File: src/rtl/booth_radix4_digit_encoder_if.sv
// Operand-in / Booth-digit-out handshake bundle for the radix-4 Booth encoder.
// The slave modport is the encoder side; the master modport is the operand source and digit consumer.
interface booth_radix4_digit_encoder_if #(
  parameter int Data_Width = 8
);
  localparam int ND = Data_Width / 2;
  localparam int IW = ($clog2(ND) > 1) ? $clog2(ND) : 1;

  logic                  In_Valid;
  logic                  In_Ready;
  logic [Data_Width-1:0] Multiplier;
  logic                  Out_Valid;
  logic                  Out_Ready;
  logic                  Shift;
  logic                  Negation;
  logic                  Zero;
  logic [IW-1:0]         Digit_Index;
  logic                  Last;

  modport slave (
    input  In_Valid, Multiplier, Out_Ready,
    output In_Ready, Out_Valid, Shift, Negation, Zero, Digit_Index, Last
  );

  modport master (
    output In_Valid, Multiplier, Out_Ready,
    input  In_Ready, Out_Valid, Shift, Negation, Zero, Digit_Index, Last
  );
endinterface

File: src/rtl/booth_radix4_digit_encoder.sv
// Sequential radix-4 Booth encoder: captures one signed multiplier and emits one
// {Shift, Negation, Zero} digit per accepted cycle, least-significant digit first.
module booth_radix4_digit_encoder #(
  parameter int Data_Width = 8
) (
  input logic                          clk,
  input logic                          rst,
  booth_radix4_digit_encoder_if.slave  bus
);
  localparam int ND = Data_Width / 2;
  localparam int IW = ($clog2(ND) > 1) ? $clog2(ND) : 1;

  typedef enum logic {IDLE, ENCODE} state_t;

  state_t                       state, state_n;
  logic signed [Data_Width:0]   op_p0, op_n;
  logic        [IW-1:0]         idx_p0, idx_n;
  logic                         shift_p0, neg_p0, zero_p0, last_p0;
  logic        [2:0]            trip;
  logic        [2:0]            sel_n;
  logic                         last_n, fire, in_ready, take_in;

  // Returns {Shift, Negation, Zero}; 000 and 111 both map to a plain zero digit.
  function automatic logic [2:0] booth_sel(input logic [2:0] t);
    case (t)
      3'b000, 3'b111: booth_sel = 3'b001;
      3'b001, 3'b010: booth_sel = 3'b000;
      3'b011:         booth_sel = 3'b100;
      3'b100:         booth_sel = 3'b110;
      default:        booth_sel = 3'b010;
    endcase
  endfunction

  always_comb begin
    fire     = (state == ENCODE) & bus.Out_Ready;
    in_ready = (state == IDLE) | (fire & last_p0);
    take_in  = bus.In_Valid & in_ready;
    state_n  = state;
    op_n     = op_p0;
    idx_n    = idx_p0;
    if (take_in) begin
      state_n = ENCODE;
      op_n    = {bus.Multiplier, 1'b0};
      idx_n   = '0;
    end else if (fire && last_p0) begin
      state_n = IDLE;
      idx_n   = '0;
    end else if (fire) begin
      idx_n   = idx_p0 + IW'(1);
    end
    // The next digit is decoded ahead of the edge so the outputs come straight from flops.
    trip = '0;
    for (int i = 0; i < ND; i++) begin
      if (idx_n == IW'(i)) trip = op_n[2*i +: 3];
    end
    sel_n  = (state_n == ENCODE) ? booth_sel(trip) : 3'b000;
    last_n = (state_n == ENCODE) && (idx_n == IW'(ND - 1));
  end

  // Stage p0: held operand (data path, no reset)
  always_ff @(posedge clk) begin
    op_p0 <= op_n;
  end

  // Stage p0: control state and registered digit outputs
  always_ff @(posedge clk or posedge rst) begin
    if (rst) begin
      state    <= IDLE;
      idx_p0   <= '0;
      shift_p0 <= 1'b0;
      neg_p0   <= 1'b0;
      zero_p0  <= 1'b0;
      last_p0  <= 1'b0;
    end else begin
      state    <= state_n;
      idx_p0   <= idx_n;
      shift_p0 <= sel_n[2];
      neg_p0   <= sel_n[1];
      zero_p0  <= sel_n[0];
      last_p0  <= last_n;
    end
  end

  assign bus.In_Ready    = in_ready;
  assign bus.Out_Valid   = (state == ENCODE);
  assign bus.Shift       = shift_p0;
  assign bus.Negation    = neg_p0;
  assign bus.Zero        = zero_p0;
  assign bus.Digit_Index = idx_p0;
  assign bus.Last        = last_p0;
endmodule

File: src/flat_wrapper.sv
// flat-port wrapper written by rule: the top's interface ports become plain ports
module booth_radix4_digit_encoder_flat 
#(
  parameter int Data_Width = 8
)
  (clk, rst, bus_In_Valid, bus_Multiplier, bus_Out_Ready, bus_In_Ready, bus_Out_Valid, bus_Shift, bus_Negation, bus_Zero, bus_Digit_Index, bus_Last);
  booth_radix4_digit_encoder_if #(.Data_Width(Data_Width)) bus_i ();
  input logic clk;
  input logic rst;
  input wire logic [$bits(bus_i.In_Valid)-1:0] bus_In_Valid;
  input wire logic [$bits(bus_i.Multiplier)-1:0] bus_Multiplier;
  input wire logic [$bits(bus_i.Out_Ready)-1:0] bus_Out_Ready;
  output wire logic [$bits(bus_i.In_Ready)-1:0] bus_In_Ready;
  output wire logic [$bits(bus_i.Out_Valid)-1:0] bus_Out_Valid;
  output wire logic [$bits(bus_i.Shift)-1:0] bus_Shift;
  output wire logic [$bits(bus_i.Negation)-1:0] bus_Negation;
  output wire logic [$bits(bus_i.Zero)-1:0] bus_Zero;
  output wire logic [$bits(bus_i.Digit_Index)-1:0] bus_Digit_Index;
  output wire logic [$bits(bus_i.Last)-1:0] bus_Last;
  assign bus_i.In_Valid = bus_In_Valid;
  assign bus_i.Multiplier = bus_Multiplier;
  assign bus_i.Out_Ready = bus_Out_Ready;
  assign bus_In_Ready = bus_i.In_Ready;
  assign bus_Out_Valid = bus_i.Out_Valid;
  assign bus_Shift = bus_i.Shift;
  assign bus_Negation = bus_i.Negation;
  assign bus_Zero = bus_i.Zero;
  assign bus_Digit_Index = bus_i.Digit_Index;
  assign bus_Last = bus_i.Last;
  booth_radix4_digit_encoder #(.Data_Width(Data_Width)) u_core (.clk(clk), .rst(rst), .bus(bus_i));
endmodule
File: config.mk
export PLATFORM = asap7
export DESIGN_NAME = booth_radix4_digit_encoder_flat
export DESIGN_NICKNAME = d
export VERILOG_FILES = /design/src/rtl/booth_radix4_digit_encoder_if.sv /design/src/rtl/booth_radix4_digit_encoder.sv /design/src/flat_wrapper.sv
export SDC_FILE = /design/constraint.sdc
export NUM_CORES = 1
export LEC_CHECK = 0
export ABC_CLOCK_PERIOD_IN_PS = 610
export BUFFER_PORTS_ARGS = -buffer_cell BUFx2_ASAP7_75t_R
export CAP_MARGIN = 30
export CORE_MARGIN = 1.5
export CORE_UTILIZATION = 30
export CORNER = TC
export CTS_CLUSTER_SIZE = 28
export DETAILED_ROUTE_END_ITERATION = 8
export GPL_TIMING_DRIVEN = 0
export PLACE_DENSITY = 0.51
export SETUP_SLACK_MARGIN = 20.0
export SYNTH_ARGS = -nofsm -noshare
export SYNTH_HDL_FRONTEND = slang
export SYNTH_SLANG_ARGS = --single-unit
File: constraint.sdc
# times in ps, capacitances in fF
create_clock -name clk -period 610 [get_ports clk]
set_input_delay 122 -clock clk [delete_from_list [all_inputs] [get_ports clk]]
set_output_delay 122 -clock clk [all_outputs]
set_load 5 [all_outputs]
==> impl_metrics.toml, run 1 <==
[status]
status = "completed"

[critical_path]
cp-start-kind = "input port"
cp.depth = 6
worstSetupEndpointType = "output pin"
crit_required_ps = 488
critPathBufInv = 5
critPathMostFrequentCell = "BUFx2"
rr_endpoint = "u_core.bus.Zero"
crit_slowest_cell = "OA21x2"
cp_cell_sequence = "BUFx2, INVx1, OA21x2, INVx3, BUFx6f, BUFx2"
path_class = "in -> out"
critPathCapture = "bus_In_Ready"
r2r_cells = 8
r2r-start = "u_core.bus.Out_Valid"
cpLargestDelayFamily = "buffers and inverters"
crit_fanout = 10
ff2ff_setup_slack_ps = 299
cp-startpoint = "bus_Out_Ready"
arrival_ps = 284
cp_slowest_stage_delay_ps = 42

[global_routing]
grt_use_m4 = 0.0142
grt-busiest-layer = "M2"
grt_pass1_vias = 1249
m3_usage = 0.0804
grt_pass1_wl_microns = 603
grt_util_all_layers = 0.0418
use_m2 = 0.0960
grt_overflow = 0
grt_max_degree = 11

[run]
maxCapViolCount = 0

[place]
dp_hpwl_microns = 295
io_buffers = 18
pre_cts_slack_ps = 207
place_congestion = 0.477

[layout]
mostFrequentLayoutCell = "BUFx2"
final_cell_mix = "BUFx2 (25), INVx1 (15), AND3x1 (11)"
n_antenna_cell = 0
nFillCells = 294
synthToLayoutAreaGrowth_pct = 20.7
fin_nets = 176
drive_gt1_frac = 0.374

[clocking]
h-tree-depth = 1
worstSkewPairLatency_ps = 44
post-cts-setup-buffers = 0
root_buffer = "BUFx2"
hold_buffers = 0
cts_inserted_buffers = 3
clock_path_buffers = 2
cts_tree = "built"
cts.repair.resized = 0
clock-sinks = 16
clk_pin_slew_ps = 30

[yosys]
ys.warnings.count = 1
syn_area_per_cell_sq_um = 0.125
ys_types = 35
synthTopCellsByArea = "DFFASRHQNx1 (16%), DFFHQNx1 (16%), AND3x1 (5.7%)"
synthFlopType = "DFFHQNx1"
ys_async_sr_fraction = 0.438
synth_top_area_cell = "DFFASRHQNx1"
synth_cells = 135
yosysSeqAreaShare = 0.313
ys_ff_latch = 16
syn_area_sq_um = 16.9
synth_top_cell_area_share = 0.157

[hold_path]
hold_class = "reg -> reg"

[drt]
drt-wirelength-per-cell_microns = 1.66
m3_length_microns = 174
drt_first_pass_iters = 3
vias = 1365
antenna_left = 0
vias_per_cell = 6.29
m4_length_microns = 26
drt_iter0_markers = 36
drc = 0
wl_m2_microns = 149
routed_wl_microns = 360

[pwr]
ir_drop_uv = 1530
cellLeakagePower_nw = 14.8
p_per_area_nw_per_um2 = 12300

[floorplanning]
coreArea_sq_um = 54.3
row_count = 27
die-area_sq_um = 110
start_util = 0.310
die_h_microns = 10.5
die_width_microns = 10.5
ios = 20

[sta]
relSlewSlack = 0.759
skew_ps = 3.04
setup_violations = 0
tns_ps = 0
hold_viol_final = 0
min_period_ps = 406
max_freq_mhz = 2460
tightest_slew_ps = 77.1
slew_violations = 0
finalCritPeriodShare = 0.665
setup_ws_ps = 204
rsz0062_at_grt = "no"
==> flip-flops by register name, indices dropped and copies added, names as in the netlist <==
name and count:
u_core.bus.Negation 1, u_core.bus.Out_Valid 1, u_core.op_p0 9, u_core.bus.Zero 1, u_core.bus.Digit_Index 2, u_core.bus.Last 1
u_core.bus.Shift 1
==> area by class of cell <==
type,instances,area (sq um),area share
Clock buffer,4,0.335,0.0165
Inverter,18,0.889,0.0437
Sequential cell,16,5.28,0.259
Buffer,8,0.816,0.0401
Tap cell,54,1.57,0.0774
Timing Repair Buffer,18,1.31,0.0645
Tie cell,7,0.306,0.0151
Multi-Input combinational cell,92,9.83,0.483
==> metrics by stage <==
| stage | cell area [sq um] | cells | hold WS, ps | power, mW | util |
|---|---|---|---|---|---|
| final | 20.3 | 217 | 51.0 | 0.250 | 0.374 |
| after CTS | 20.3 | 217 | 51.8 | 0.251 | 0.374 |
| after floorplan | 17.1 | 141 | 50.0 | 0.209 | - |
| after global routing | 20.3 | 217 | 53.1 | 0.260 | 0.374 |
| after global placement | 20.0 | 213 | 51.9 | 0.232 | 0.368 |
| after detailed placement | 20.0 | 213 | 52.2 | 0.233 | 0.368 |
==> logic make-up after synthesis <==
logic type,after synthesis,synth area share
compound gates,44,0.317
simple gates,48,0.266
buf+inv,26,0.101
flops,16,0.313
other cells,1,0.00260
==> power breakdown <==
group,switching (mW),internal [mW],total (mW),leakage [nW]
clock,0.0104,0.00807,0.0185,0.341
sequential,0.00942,0.0543,0.0637,3.24
combinational,0.0873,0.0804,0.168,11.2
total,0.107,0.143,0.250,14.8
==> layer usage <==
layer	vias to the layer above	part of all wire
M7	-	0
M6	0	0
M5	0	0.025
M4	15	0.072
M3	71	0.48
M2	744	0.41
M1	535	-
==> worst min path at each step <==
stage | from | end | cells past startpoint
after floorplan | u_core.op_p0[0] | u_core.op_p0[0] | 1
after global placement | u_core.op_p0[0] | u_core.op_p0[0] | 1
after global routing | u_core.op_p0[0] | u_core.op_p0[0] | 1
after detailed placement | u_core.op_p0[0] | u_core.op_p0[0] | 1
final | u_core.op_p0[0] | u_core.op_p0[0] | 1
after CTS | u_core.op_p0[0] | u_core.op_p0[0] | 1
==> synth_stat cells, types with 3 or more instances <==
cell type    instances
OAI21x1              8
OR3x1               10
AOI21x1              4
AND3x1              11
NAND2x1              8
AND2x2               8
INVx1               15
OA33x2               3
AO21x1               7
OA21x2               7
DFFASRHQNx1          7
DFFHQNx1             9
BUFx2                4
NOR2x1               3
OA211x2              3
No activity file was read; power rests on OpenSTA's default activity.
==> run 2, diff against run 1 <==
--- a/config.mk
+++ b/config.mk
@@ -5,7 +5,7 @@
 export SDC_FILE = /design/constraint.sdc
 export NUM_CORES = 1
 export LEC_CHECK = 0
-export ABC_CLOCK_PERIOD_IN_PS = 610
+export ABC_CLOCK_PERIOD_IN_PS = 325
 export BUFFER_PORTS_ARGS = -buffer_cell BUFx2_ASAP7_75t_R
 export CAP_MARGIN = 30
 export CORE_MARGIN = 1.5
@@ -14,7 +14,7 @@
 export CTS_CLUSTER_SIZE = 28
 export DETAILED_ROUTE_END_ITERATION = 8
 export GPL_TIMING_DRIVEN = 0
-export PLACE_DENSITY = 0.51
+export PLACE_DENSITY = 0.53
 export SETUP_SLACK_MARGIN = 20.0
 export SYNTH_ARGS = -nofsm -noshare
 export SYNTH_HDL_FRONTEND = slang
==> constraint.sdc (replaced) <==
# times in ps, capacitances in fF
create_clock -name clk -period 325 [get_ports clk]
set_input_delay 65 -clock clk [delete_from_list [all_inputs] [get_ports clk]]
set_output_delay 65 -clock clk [all_outputs]
set_load 5 [all_outputs]
==> run 2 against run 1 <==
Net effect: clock skew is 0.14 ps higher; critical path depth increased by 3; largest cell class unchanged; die area did not move; combinational power up 110%; design area is 7.3% higher; via count grew 2.9%; largest power group unchanged; final cell count grew 6.5%; clock power grew 68%; sequential cell count unchanged; global-route usage barely moved; hold slack worse by 27 ps; critical path type is now reg -> reg; worst setup slack worse by 180 ps.
==> impl_metrics.toml, run 2 (synthesis gave the netlist of run 1 again) <==
[status]
status = "completed"

[layout]
synthToLayoutAreaGrowth_pct = 29.5
area.sequential_sq_um = 5.28
drive_gt1_frac = 0.429
fin_nets = 190
largest_reg_flops = 9
finish.utilization = 0.402
top_register = "u_core.op_p0"
nFillCells = 304
mostFrequentLayoutCell = "BUFx2"
final_cell_mix = "BUFx2 (25), INVx1 (14), BUFx3 (12)"
n_antenna_cell = 0
multi_input_area_sq_um = 9.89
fin_cells = 231

[critical_path]
critPathBufInv = 3
cp-start-kind = "register"
critPathMostFrequentCell = "BUFx6f"
cp_slowest_stage_delay_ps = 66
crit_required_ps = 369
worstSetupEndpointType = "register"
cp_cell_sequence = "BUFx6f, BUFx6f, OR3x1, NAND2x2, INVx4, AND2x4, OA211x2, OA33x2, AO22x2"
crit_slowest_cell = "DFFASRHQNx1"
crit_fanout = 5
path_class = "reg -> reg"
arrival_ps = 346
cpLargestDelayFamily = "compound AO/OA/AOI/OAI gates"

[floorplanning]
row_count = 27
coreArea_sq_um = 54.3
die_h_microns = 10.5
start_util = 0.310
ios = 20
die_width_microns = 10.5
die-area_sq_um = 110

[sta]
min_period_ps = 302
slew_violations = 0
relSlewSlack = 0.807
tns_ps = 0
rsz0062_at_grt = "yes"
skew_ps = 3.17
hold_viol_final = 0
finalCritPeriodShare = 0.928
tightest_slew_ps = 61.9
setup_ws_ps = 23.3
max_freq_mhz = 3310
setup_violations = 0

[global_routing]
grt_util_all_layers = 0.0418
grt_pass1_vias = 1256
grt_pass1_wl_microns = 596
grt_max_degree = 11
grt_overflow = 0

[clocking]
cts_tree = "built"
hold_buffers = 0
h-tree-depth = 1
clock_path_buffers = 2
root_buffer = "BUFx2"
clock-sinks = 16
clk_pin_slew_ps = 29
cts_inserted_buffers = 3
worstSkewPairLatency_ps = 44

[pwr]
cellLeakagePower_nw = 17.5
p_total_uw = 507
p_per_area_nw_per_um2 = 23200
ir_drop_uv = 3240

[drt]
routed_wl_microns = 382
drc = 0
antenna_left = 0
vias = 1405
drt_iter0_markers = 9
vias_per_cell = 6.08
drt_first_pass_iters = 4
drt-wirelength-per-cell_microns = 1.65

[place]
dp_hpwl_microns = 288
place_inst = 213
pre_cts_slack_ps = -2.69
place_congestion = 0.479
io_buffers = 18

[hold_path]
hold_class = "in -> async"

[run]
maxCapViolCount = 0
==> run 2: what timing repair did <==
action | in CTS | in global routing
pin swaps | 0 | 7
endpoints found under the setup margin | 3 | 4
resized for setup | 3 | 8
cloned | 0 | 1
setup buffers | 6 | 7
==> run 2: power breakdown <==
group	internal, mW	switching (mW)
combinational	0.182	0.173
sequential	0.102	0.0185
clock	0.0125	0.0184
total	0.297	0.210
==> run 2: area by class of cell <==
type / instances / area share
Tie cell: 7 / 0.0140
Tap cell: 54 / 0.0721
Buffer: 8 / 0.0421
Timing Repair Buffer: 32 / 0.122
Inverter: 18 / 0.0421
Multi-Input combinational cell: 92 / 0.453
Sequential cell: 16 / 0.242
Clock buffer: 4 / 0.0134
==> run 2: layer usage <==
metal | global-route usage | vias up | wire (microns)
M2 | 0.0900 | 758 | 147
M6 | 0 | 0 | 0
M3 | 0.0885 | 67 | 203
M7 | 0 | - | 0
M4 | 0.0150 | 17 | 24
M1 | - | 563 | -
M5 | 0.00755 | 0 | 6
==> run 2: metrics by stage <==
| stage | cell area, sq um | hold WS, ps |
|---|---|---|
| floorplan | 17.1 | 50.0 |
| global placement | 20.0 | 52.1 |
| detailed placement | 20.0 | 52.4 |
| CTS | 20.9 | 24.8 |
| global route | 21.8 | 25.3 |
| finish | 21.8 | 24.5 |
==> run 2: path summary, 6_finish.rpt <==
kind	cells after the start	startpoint	slack, ps	to
min in group clk	2	bus_Multiplier[6]	44	u_core.op_p0[7]
setup reg to reg	9	u_core.bus.Out_Valid	23	u_core.bus.Shift
hold reg to reg	1	u_core.op_p0[0]	52	u_core.op_p0[0]
setup / recovery	9	u_core.bus.Out_Valid	23	u_core.bus.Shift
max in group asynchronous	2	rst	282	u_core.bus.Out_Valid
hold / removal	2	rst	24	u_core.bus.Shift
==> run 2: worst reg2reg max path, delay by kind of cell (launching register included) <==
family                 cells  stage delay [ps]
DFF                        1               66
and+or+nand+nor            3               73
AOI/OAI and AO/OA          3              107
buffers and inverters      3               56
==> run 3, diff against run 2 <==
--- a/config.mk
+++ b/config.mk
@@ -6,15 +6,15 @@
 export NUM_CORES = 1
 export LEC_CHECK = 0
 export ABC_CLOCK_PERIOD_IN_PS = 325
-export BUFFER_PORTS_ARGS = -buffer_cell BUFx2_ASAP7_75t_R
 export CAP_MARGIN = 30
 export CORE_MARGIN = 1.5
 export CORE_UTILIZATION = 30
 export CORNER = TC
 export CTS_CLUSTER_SIZE = 28
 export DETAILED_ROUTE_END_ITERATION = 8
+export DONT_BUFFER_PORTS = 1
 export GPL_TIMING_DRIVEN = 0
-export PLACE_DENSITY = 0.53
+export PLACE_DENSITY = 0.5
 export SETUP_SLACK_MARGIN = 20.0
 export SYNTH_ARGS = -nofsm -noshare
 export SYNTH_HDL_FRONTEND = slang
==> run 3 against run 2 <==
Net effect: critical path depth is 3 lower; register-to-register slack got worse by 4 ps; combinational power shrank 7.0%; non-clock buffer count down 24; clock power grew 1%; design area fell by 7.9%; sequential cell count did not move; first-iteration DRC count increased to 4.7 times the previous value; final cell count is 10% lower; clock-buffer cell count unchanged; sequential share of layout area up 2.1 points; total power shrank 4.8%; critical path type unchanged.
==> impl_metrics.toml, run 3 (synthesis gave the netlist of run 1 again) <==
[pwr]
p_per_area_nw_per_um2 = 24000
ir_drop_uv = 3310
cellLeakagePower_nw = 15.3

[clocking]
worstSkewPairLatency_ps = 45
cts_inserted_buffers = 3
h-tree-depth = 1
clk_pin_slew_ps = 31
cts_tree = "built"
clock_path_buffers = 2
root_buffer = "BUFx2"
clock-sinks = 16

[drt]
drt_first_pass_iters = 3
vias = 1277
antenna_left = 0
vias_per_cell = 6.14
drc = 0
drt_iter0_markers = 42
routed_wl_microns = 355
drt-wirelength-per-cell_microns = 1.71

[global_routing]
grt_overflow = 0
grt_util_all_layers = 0.0406
grt_max_degree = 11
grt_pass1_vias = 1203
grt_pass1_wl_microns = 580

[floorplanning]
die-area_sq_um = 110
die_h_microns = 10.5
row_count = 27
die_width_microns = 10.5
start_util = 0.310
coreArea_sq_um = 54.3
ios = 20

[layout]
mostFrequentLayoutCell = "INVx1"
n_antenna_cell = 0
multi_input_area_sq_um = 9.83
top_register = "u_core.op_p0"
fin_nets = 167
finish.utilization = 0.370
final_cell_mix = "INVx1 (13), AND3x1 (11), OR3x1 (10)"
area.sequential_sq_um = 5.28
largest_reg_flops = 9
synthToLayoutAreaGrowth_pct = 19.2
nFillCells = 298
drive_gt1_frac = 0.351

[sta]
tightest_slew_ps = 59.0
slew_violations = 0
hold_viol_final = 0
finalCritPeriodShare = 0.942
rsz0062_at_grt = "yes"
skew_ps = 4.67
max_freq_mhz = 3270
setup_violations = 0
relSlewSlack = 0.816
tns_ps = 0
min_period_ps = 306

[place]
io_buffers = 0
dp_hpwl_microns = 290
place_congestion = 0.480

[critical_path]
worstSetupEndpointType = "register"
crit_required_ps = 353
crit_fanout = 6
arrival_ps = 334
crit_slowest_cell = "DFFASRHQNx1"
cp-startpoint = "u_core.bus.Digit_Index[1]"
cp-start-kind = "register"
r2r_cells = 6
cpLargestDelayFamily = "compound AO/OA/AOI/OAI gates"
cp.depth = 6
path_class = "reg -> reg"
r2r-start = "u_core.bus.Digit_Index[1]"
cp_cell_sequence = "INVx3, OR5x1, NAND3x1, AO33x2, OA31x2, AO22x2"
cp_slowest_stage_delay_ps = 79
critPathBufInv = 1

[hold_path]
hold_class = "in -> async"

[status]
status = "completed"

[run]
maxCapViolCount = 0
## run 3: cell count changes in the layout (fill, tap and decap cells not counted), sizes merged
cell / before / now
INV: 18 / 19
BUF: 44 / 20
## run 3: timing repair
item                                    4_1_cts  5_1_grt
pin swaps                                     4        1
hold buffers                                  0        0
endpoints found under the setup margin        4        3
setup buffers                                 8        0
cloned                                        1        0
resized for setup                            10        0
## run 3: worst paths after layout
check | to | slack, ps
max | u_core.bus.Shift | 19
min | u_core.bus.Last | 6
min in group clk | u_core.op_p0[7] | 22
max reg2reg | u_core.bus.Shift | 19
min reg2reg | u_core.op_p0[0] | 52
max in group asynchronous | u_core.bus.Zero | 300
## run 3: per-layer routing
layer / wire length, microns / up-vias / global-route usage / part of all wire
M4: 29 / 15 / 0.0175 / 0.082
M7: 0 / - / 0 / 0
M3: 174 / 62 / 0.0804 / 0.49
M5: 12 / 0 / 0.0121 / 0.034
M1: - / 517 / - / -
M2: 139 / 683 / 0.0871 / 0.39
M6: 0 / 0 / 0 / 0
## run 3: where the power goes
group / internal [mW] / switching (mW)
combinational: 0.165 / 0.166
sequential: 0.102 / 0.0188
clock: 0.0126 / 0.0188
## run 3: layout make-up
cell class / instances / share of cell area
Buffer: 8 / 0.0530
Timing Repair Buffer: 8 / 0.0377
Multi-Input combinational cell: 92 / 0.489
Clock buffer: 4 / 0.0145
Timing Repair inverter: 1 / 0.00218
Tie cell: 7 / 0.0152
Tap cell: 54 / 0.0784
Sequential cell: 16 / 0.263
Inverter: 18 / 0.0472
## run 3: metrics by stage
| stage | hold slack (ps) | worst slack [ps] | std cells | power (mW) | area, sq um |
|---|---|---|---|---|---|
| finish | 6.03 | 18.8 | 208 | 0.483 | 20.1 |
| global route | 6.79 | 10.1 | 208 | 0.500 | 20.1 |
| global placement | 52.0 | 6.17 | 195 | 0.420 | 18.7 |
| floorplan | 50.0 | 29.2 | 141 | 0.392 | 17.1 |
| detailed placement | 52.4 | 5.30 | 195 | 0.422 | 18.7 |
| CTS | 6.21 | 20.2 | 208 | 0.485 | 20.1 |
## run 3: worst register-to-register path, delay by kind of cell, from the launching register on
kind	cells	stage delay [ps]
flops	1	79
compound gates	3	94
simple gates	2	87
buf+inv	1	29
